## src/rtl/bcd_pkg.sv

```systemverilog
// rtl/bcd_pkg.sv - shared constants and state encoding for the BCD-to-binary converter
package bcd_pkg;

  localparam int         BCD_DIGIT_W    = 4;
  localparam logic [3:0] BCD_ADJ_THRESH = 4'd8;
  localparam logic [3:0] BCD_ADJ_SUB    = 4'd3;
  localparam logic [3:0] BCD_MAX_DIGIT  = 4'd9;

  typedef enum logic [1:0] {
    IDLE = 2'd0,
    CONV = 2'd1,
    DONE = 2'd2
  } conv_state_e;

endpackage

```

## src/rtl/bcd_digit_sub3.sv

```systemverilog
// rtl/bcd_digit_sub3.sv - per-digit correction cell: subtract 3 when the digit is 8 or more
module bcd_digit_sub3
  import bcd_pkg::*;
(
  input  logic [BCD_DIGIT_W-1:0] din,
  output logic [BCD_DIGIT_W-1:0] dout
);

  assign dout = (din >= BCD_ADJ_THRESH) ? din - BCD_ADJ_SUB : din;

endmodule

```

## src/rtl/bcd_to_binary_converter.sv

```systemverilog
// rtl/bcd_to_binary_converter.sv - iterative reverse double-dabble BCD to binary converter
module bcd_to_binary_converter
  import bcd_pkg::*;
#(
  parameter int DIGITS = 3,
  parameter int BIN_W  = 10
) (
  input  logic                        clk,
  input  logic                        rst,
  input  logic [BCD_DIGIT_W*DIGITS-1:0] bcd_in,
  input  logic                        in_valid,
  output logic                        in_ready,
  output logic [BIN_W-1:0]            bin_out,
  output logic                        out_valid,
  input  logic                        out_ready,
  output logic                        err,
  output logic                        busy
);

  localparam int BCD_W = BCD_DIGIT_W * DIGITS;
  localparam int CNT_W = $clog2(BIN_W + 1);
  localparam logic [CNT_W-1:0] CNT_LAST = CNT_W'(BIN_W - 1);

  conv_state_e state_q, state_d;

  logic [BCD_W-1:0]  bcd_sr;
  logic [BIN_W-1:0]  bin_sr;
  logic [CNT_W-1:0]  cnt;
  logic [BCD_W-1:0]  bcd_shift;
  logic [BCD_W-1:0]  bcd_adj;
  logic [BIN_W-1:0]  bin_shift;
  logic [DIGITS-1:0] digit_bad;
  logic              any_bad;
  logic              last_step;

  // One step moves the low BCD bit into the top of the binary register.
  assign bcd_shift = bcd_sr >> 1;
  assign bin_shift = {bcd_sr[0], bin_sr[BIN_W-1:1]};
  assign last_step = (cnt == CNT_LAST);

  for (genvar g = 0; g < DIGITS; g++) begin : g_digit
    bcd_digit_sub3 u_sub3 (
      .din  (bcd_shift[g*BCD_DIGIT_W +: BCD_DIGIT_W]),
      .dout (bcd_adj[g*BCD_DIGIT_W +: BCD_DIGIT_W])
    );
    assign digit_bad[g] = (bcd_in[g*BCD_DIGIT_W +: BCD_DIGIT_W] > BCD_MAX_DIGIT);
  end

  assign any_bad = |digit_bad;

  always_ff @(posedge clk) begin
    if (rst) state_q <= IDLE;
    else     state_q <= state_d;
  end

  always_comb begin
    state_d   = state_q;
    in_ready  = 1'b0;
    out_valid = 1'b0;
    busy      = 1'b0;
    case (state_q)
      IDLE: begin
        in_ready = 1'b1;
        if (in_valid) state_d = any_bad ? DONE : CONV;
      end
      CONV: begin
        busy = 1'b1;
        if (last_step) state_d = DONE;
      end
      DONE: begin
        busy      = 1'b1;
        out_valid = 1'b1;
        if (out_ready) state_d = IDLE;
      end
      default: state_d = IDLE;
    endcase
  end

  always_ff @(posedge clk) begin
    if (rst) begin
      bcd_sr  <= '0;
      bin_sr  <= '0;
      cnt     <= '0;
      bin_out <= '0;
      err     <= 1'b0;
    end else begin
      case (state_q)
        IDLE: begin
          if (in_valid) begin
            bcd_sr  <= bcd_in;
            bin_sr  <= '0;
            cnt     <= '0;
            bin_out <= '0;
            err     <= any_bad;
          end
        end
        CONV: begin
          bcd_sr <= bcd_adj;
          bin_sr <= bin_shift;
          cnt    <= cnt + 1'b1;
          if (last_step) begin
            bin_out <= bin_shift;
            err     <= 1'b0;
          end
        end
        default: ;
      endcase
    end
  end

endmodule

```

## config.mk

```make
export PLATFORM = asap7
export DESIGN_NAME = bcd_to_binary_converter
export DESIGN_NICKNAME = d
export VERILOG_FILES = /design/src/rtl/bcd_pkg.sv /design/src/rtl/bcd_digit_sub3.sv /design/src/rtl/bcd_to_binary_converter.sv
export SDC_FILE = /design/constraint.sdc
export NUM_CORES = 1
export LEC_CHECK = 0
export BUFFER_PORTS_ARGS = -buffer_cell BUFx2_ASAP7_75t_R
export CAP_MARGIN = 10
export CORE_ASPECT_RATIO = 0.5
export CORE_MARGIN = 1
export CORE_UTILIZATION = 59
export CORNER = BC
export CTS_BUF_LIST = BUFx4_ASAP7_75t_R
export DETAILED_ROUTE_END_ITERATION = 16
export PLACE_DENSITY = 0.89
export SLEW_MARGIN = 20
export SYNTH_ARGS = -nofsm -noshare
export SYNTH_HDL_FRONTEND = slang
export SYNTH_SLANG_ARGS = --single-unit
export TNS_END_PERCENT = 100
```

## constraint.sdc

```tcl
# times in ps, capacitances in fF
create_clock -name clk -period 210 [get_ports clk]
set_input_delay 31.5 -clock clk [delete_from_list [all_inputs] [get_ports clk]]
set_output_delay 31.5 -clock clk [all_outputs]
set_load 0.5 [all_outputs]
```

== After elaboration in Yosys (flattened, before gate mapping) ==
Cells that the tools add are included.

* Equal/unequal tests: 6
* Muxes and demuxes: 22
* Reduce and logical (&&, ||, !) cells: 7
* Order comparisons: 6
* $add $sub $neg: 4

{| class="wikitable"
|+ Operators by type and width
! cell !! number
|-
| $pmux 10 s2 || 2
|-
| $pmux 12 s2 || 1
|-
| $mux 10 || 2
|-
| $mux 4 || 4
|-
| $gt 4x4->1 const B || 3
|-
| $mux 12 || 1
|-
| $ge 4x4->1 const B || 2
|-
| $mux 2 || 4
|-
| $pmux 4 s2 || 1
|-
| $sub 4x2->4 const B || 2
|-
| $ne 2x2->1 const B || 3
|-
| $pmux 2 s3 || 1
|-
| $reduce_and 3->1 || 2
|-
| $mux 1 || 5
|-
| $add 4x1->4 const B || 1
|-
| $eq 4x4->1 const B || 1
|-
| $ge 3x4->1 const B || 1
|-
| $sub 3x2->4 const B || 1
|-
| $reduce_or 3->1 || 1
|-
| $eq 2x1->1 const B || 1
|-
| $eq 2x2->1 const B || 1
|-
| $logic_not 2->1 || 1
|-
| $pmux 1 s2 || 1
|-
| $reduce_and 2->1 || 1
|-
| other kinds (2) || 2
|}

* Register bits: 39

== Logic depth before layout (Yosys ltp) ==
* Depth in word-level cells: 5
* Depth in mapped cells: 5

== Hierarchy ==
From an unflattened synthesis, not the netlist that was laid out.

* Cell total of the unflattened synthesis: 254
* Area total of the unflattened synthesis: 30.720 sq um

{| class="wikitable"
|+ By module, submodules not included
! module !! area each (sq um) !! cells an instance !! instances
|-
| bcd_to_binary_converter || 27.964 || 230 || 1
|-
| bcd_digit_sub3 || 0.919 || 8 || 3
|}

== Least setup slack after synthesis ==
Ideal clock, no wire load.

* Path kind: reg2reg
* Start: register state_q[0]
* End: register cnt[3]
* Buffers on the path: 1
* Cell stages (with the launch flop): 5
* Path slack: 57.5 ps
* Arrival time: 138.2 ps
* Period minus slack after synthesis: 152.5 ps
* Library setup time: 14.3 ps
* Path through: DFFHQNx1 -> BUFx2 -> OR4x1 -> OR4x1 -> OAI21x1

* Longest elaborated chain between the ends: 3
* Elaborated cells on any way between the ends: 6
* Those cells by class: eq/ne (2); mux (1); reduce/logical (3)

{| class="wikitable"
|+ Ends and longest elaborated chain
! what !! RTL line !! text
|-
| from (decl) || bcd_to_binary_converter.sv:24 || <nowiki>conv_state_e state_q, state_d;</nowiki>
|-
| from (signal assigned) || bcd_to_binary_converter.sv:53 || <nowiki>else state_q <= state_d;</nowiki>
|-
| $eq 2x1->1 / $logic_not 2->1 (equally long branches) || bcd_to_binary_converter.sv:87 || <nowiki>case (state_q)</nowiki>
|-
| $reduce_bool 2->1 (no line) / $ne 2x2->1 (equally long branches) || - ||
|-
| $reduce_and 2->1 (no line) || - ||
|-
| to (signal assigned) || bcd_to_binary_converter.sv:100 || <nowiki>cnt <= cnt + 1'b1;</nowiki>
|-
| to (decl) || bcd_to_binary_converter.sv:28 || <nowiki>logic [CNT_W-1:0] cnt;</nowiki>
|}

Parallel ways exist; a longest one is shown, timed or not.
A chain may end at the register's enable or synchronous reset.

== Worst setup path in the final report ==
* Start: register state_q[1]
* End: output port busy

* Longest elaborated chain between the ends: 3
* Elaborated cells on any way between the ends: 4
* Those cells by class: eq/ne (2); mux (1); reduce/logical (1)

{| class="wikitable"
|+ Ends and longest elaborated chain
! what !! RTL line !! text
|-
| $eq 2x1->1 / $eq 2x2->1 (equally long branches) || bcd_to_binary_converter.sv:61 || <nowiki>case (state_q)</nowiki>
|-
| $reduce_or 2->1 (no line) * || - ||
|-
| $mux 1 * || bcd_to_binary_converter.sv:61 ||
|-
| to (decl) || bcd_to_binary_converter.sv:17 || <nowiki>output logic busy</nowiki>
|}

Mark *: on every way between the ends. The rest lies on a longest branch, timed or not.

==> qor.txt <==
status - completed
Max Slew Vio Count - 0
worst reg2reg path endpoint - bin_out[4]
slowest CP cell - DFFHQNx1
Post-DP Area - 28.9 sq um
worst hold margin - 4.79 ps
Avg WL per Cell - 1.88 microns
Overflow after GRT - 0
wl on M2 - 178 microns
Final ANT Viol Nets - 0
ANT cells - 0
final WL - 495 microns
switch share - 28.8%
Max Cap Viol - 0
# resized after CTS - 0
sequential area share after synthesis - 42.1%
Critical Path AT - 172 ps
Leak - 17.3 nW
worst-margin pin slew - 52.3 ps
gpl congestion - 0.563
Int Power - 0.400 mW
Post-CTS Hold Buffers - 0
period utilisation layout - 96.8%
Initial DRT Pass Iterations - 4
final setup fails - 0
Clk pwr share - 27.4%
Crit path max-delay family - flip-flops
Crit path largest cell delay - 59 ps
Setup CP Type - reg -> out
Setup crit end - busy
DRC - 0
I/O pins - 30
Logic pwr share - 18.5%
wire length on M3 - 235 microns
R2R cell count - 3
Final HPWL DP - 365 microns
clk sinks - 38
clock slew at reported path FFs - 17 ps
Switching Power - 0.162 mW
maximum level of the CTS H-tree - 2
vias - 1982
layout overhead on the synthesized area - 12.4%
slew margin rel. - 83.7%
crit end category - primary output
row count - 17
Crit. path cell count - 4
Vias/cell - 7.51
fin crit period - 203 ps
gr usage total - 8.33%
Worst Path Required - 179 ps
Longest Clk Path Bufs - 2
nets - 246
DRT iter0 DRCs - 44
core box area - 43.1 sq um
VDD IR max - 6.62 mV
Crit Reg-Reg Startpoint - state_q[1]
first-pass GRT wire length - 813 microns
#FFs+latches synth - 38
Hold Path Class - in -> reg
share of layout cells above drive strength 1 - 35.7%
M4 routed WL - 52 microns
Cell variety after synth - 26
R2R setup slack - 42 ps
Synth Area per Inst - 0.131 sq um
Die W - 11.4 microns
Max Fclk - 4.92 GHz
Crit. Startpoint - state_q[1]
sequential share of power - 54.1%
largest net degree at the start of global routing - 24
total CTS buffers - 5
Pwr Density - 19000 nW/um^2
Setup crit start kind - flip-flop
CTS tree - done
Chip Height - 6.72 microns
finished layout cell area - 29.6 sq um
die area - 76.9 sq um
Synth Cell Area - 26.3 sq um
Final Power - 0.563 mW
YS warnings - 1
port buffer count - 29
critical path, cell by cell - INVx2, AND2x2, OR2x2, BUFx2
post-CTS setup buffers - 0
Clk Latency, worst-skew pair - 42 ps
clock root buffer - BUFx4
WP buf/inv - 2
RSZ-0062 raised after global routing - false
Hold Vio Cnt, Final - 0
commonest non-fill, non-tap cell in the layout - DFFHQNx1
vias in the first global route - 1885
Clock Skew - 2.41 ps
Syn Inst Count - 201
most frequent cells in the layout - DFFHQNx1, INVx1, BUFx2
CP max FO - 8
total nets after synthesis - 217
Initial Utilization - 61.0%
Final TNS setup - 0 ps
-- cell usage after synthesis (all sizes together) --
cell type	number	share of area, %
AO221	2	1.1
NAND2	8	2.7
OR2	2	0.66
DFFHQN	38	42
AND2	14	4.7
OAI21	8	3.5
AND4	2	0.78
BUF	14	4.2
AOI21	3	1.3
AOI211	3	2.0
OA21	5	1.9
OA211	7	3.1
OA22	2	1.1
OR3	6	2.0
OR4	3	1.2
NOR2	5	1.7
AO32	23	10
AOI221	4	3.1
AND3	5	1.7
XNOR2	4	2.4
AO21	7	2.4
INV	36	6.2
-- worst min-delay path: stages --
cell	delay, ps
BUFx2	10
OR3x1	11
AOI21x1	7
-- kinds of logic (layout without fill, tap and decap cells) --
logic type / count (synthesis) / in the layout / synth area share, %
AOI/OAI and AO/OA: 64 / 64 / 29.8
xor gates and xnor gates: 4 / 4 / 2.44
buffers and inverters: 50 / 79 / 10.4
DFF: 38 / 38 / 42.1
and+or+nand+nor: 45 / 45 / 15.2
-- power by group through the flow --
stage,Combinational [mW],Sequential [mW],Clock [mW]
2_1_floorplan,0.0916,0.308,0
3_3_place_gp,0.102,0.314,0
3_5_place_dp,0.103,0.314,0
4_1_cts,0.104,0.304,0.153
5_1_grt,0.108,0.305,0.164
6_report,0.104,0.304,0.154
-- metrics by stage --
stage | setup slack [ps] | std cells | util, %
floorplan | 57.5 | 201 | -
global placement | 43.3 | 257 | 67.1
detailed placement | 41.2 | 257 | 67.1
global route | 1.57 | 264 | 68.6
finish | 6.77 | 264 | 68.6
CTS | 7.98 | 264 | 68.6
-- state kept, by name, indices dropped and copies added, names as in the netlist --
| register | flops |
|---|---|
| bin_out | 10 |
| bcd_sr | 12 |
| state_q | 2 |
| cnt | 4 |
| bin_sr | 9 |
| err | 1 |
-- layer usage --
layer  global-route usage [%]  share of wire [%]  vias to the layer above
M1                          -                  -                      764
M2                       17.9                 36                     1038
M3                       16.2                 47                      151
M4                       3.03                 11                       29
M5                       3.72                5.9                        0
M6                          0                  0                        0
M7                          0                  0                        -
-- final cells by class --
class / instances / area (sq um)
Fill cell: 204 / 13.6
Tap cell: 34 / 0.991
Multi-Input combinational cell: 113 / 12.5
Clock inverter: 2 / 0.131
Inverter: 36 / 1.63
Sequential cell: 38 / 11.1
Timing Repair Buffer: 36 / 2.73
Clock buffer: 5 / 0.510
-- worst min-delay path by stage --
stage,slack [ps],endpoint,cells after the start,startpoint
final,5,state_q[1],3,out_ready
after global routing,5,state_q[1],3,out_ready
after CTS,5,state_q[1],3,out_ready
after detailed placement,38,cnt[3],1,cnt[3]
after global placement,38,cnt[3],1,cnt[3]
after floorplan,36,cnt[3],1,cnt[3]
Power figures use the tool's default switching activity.
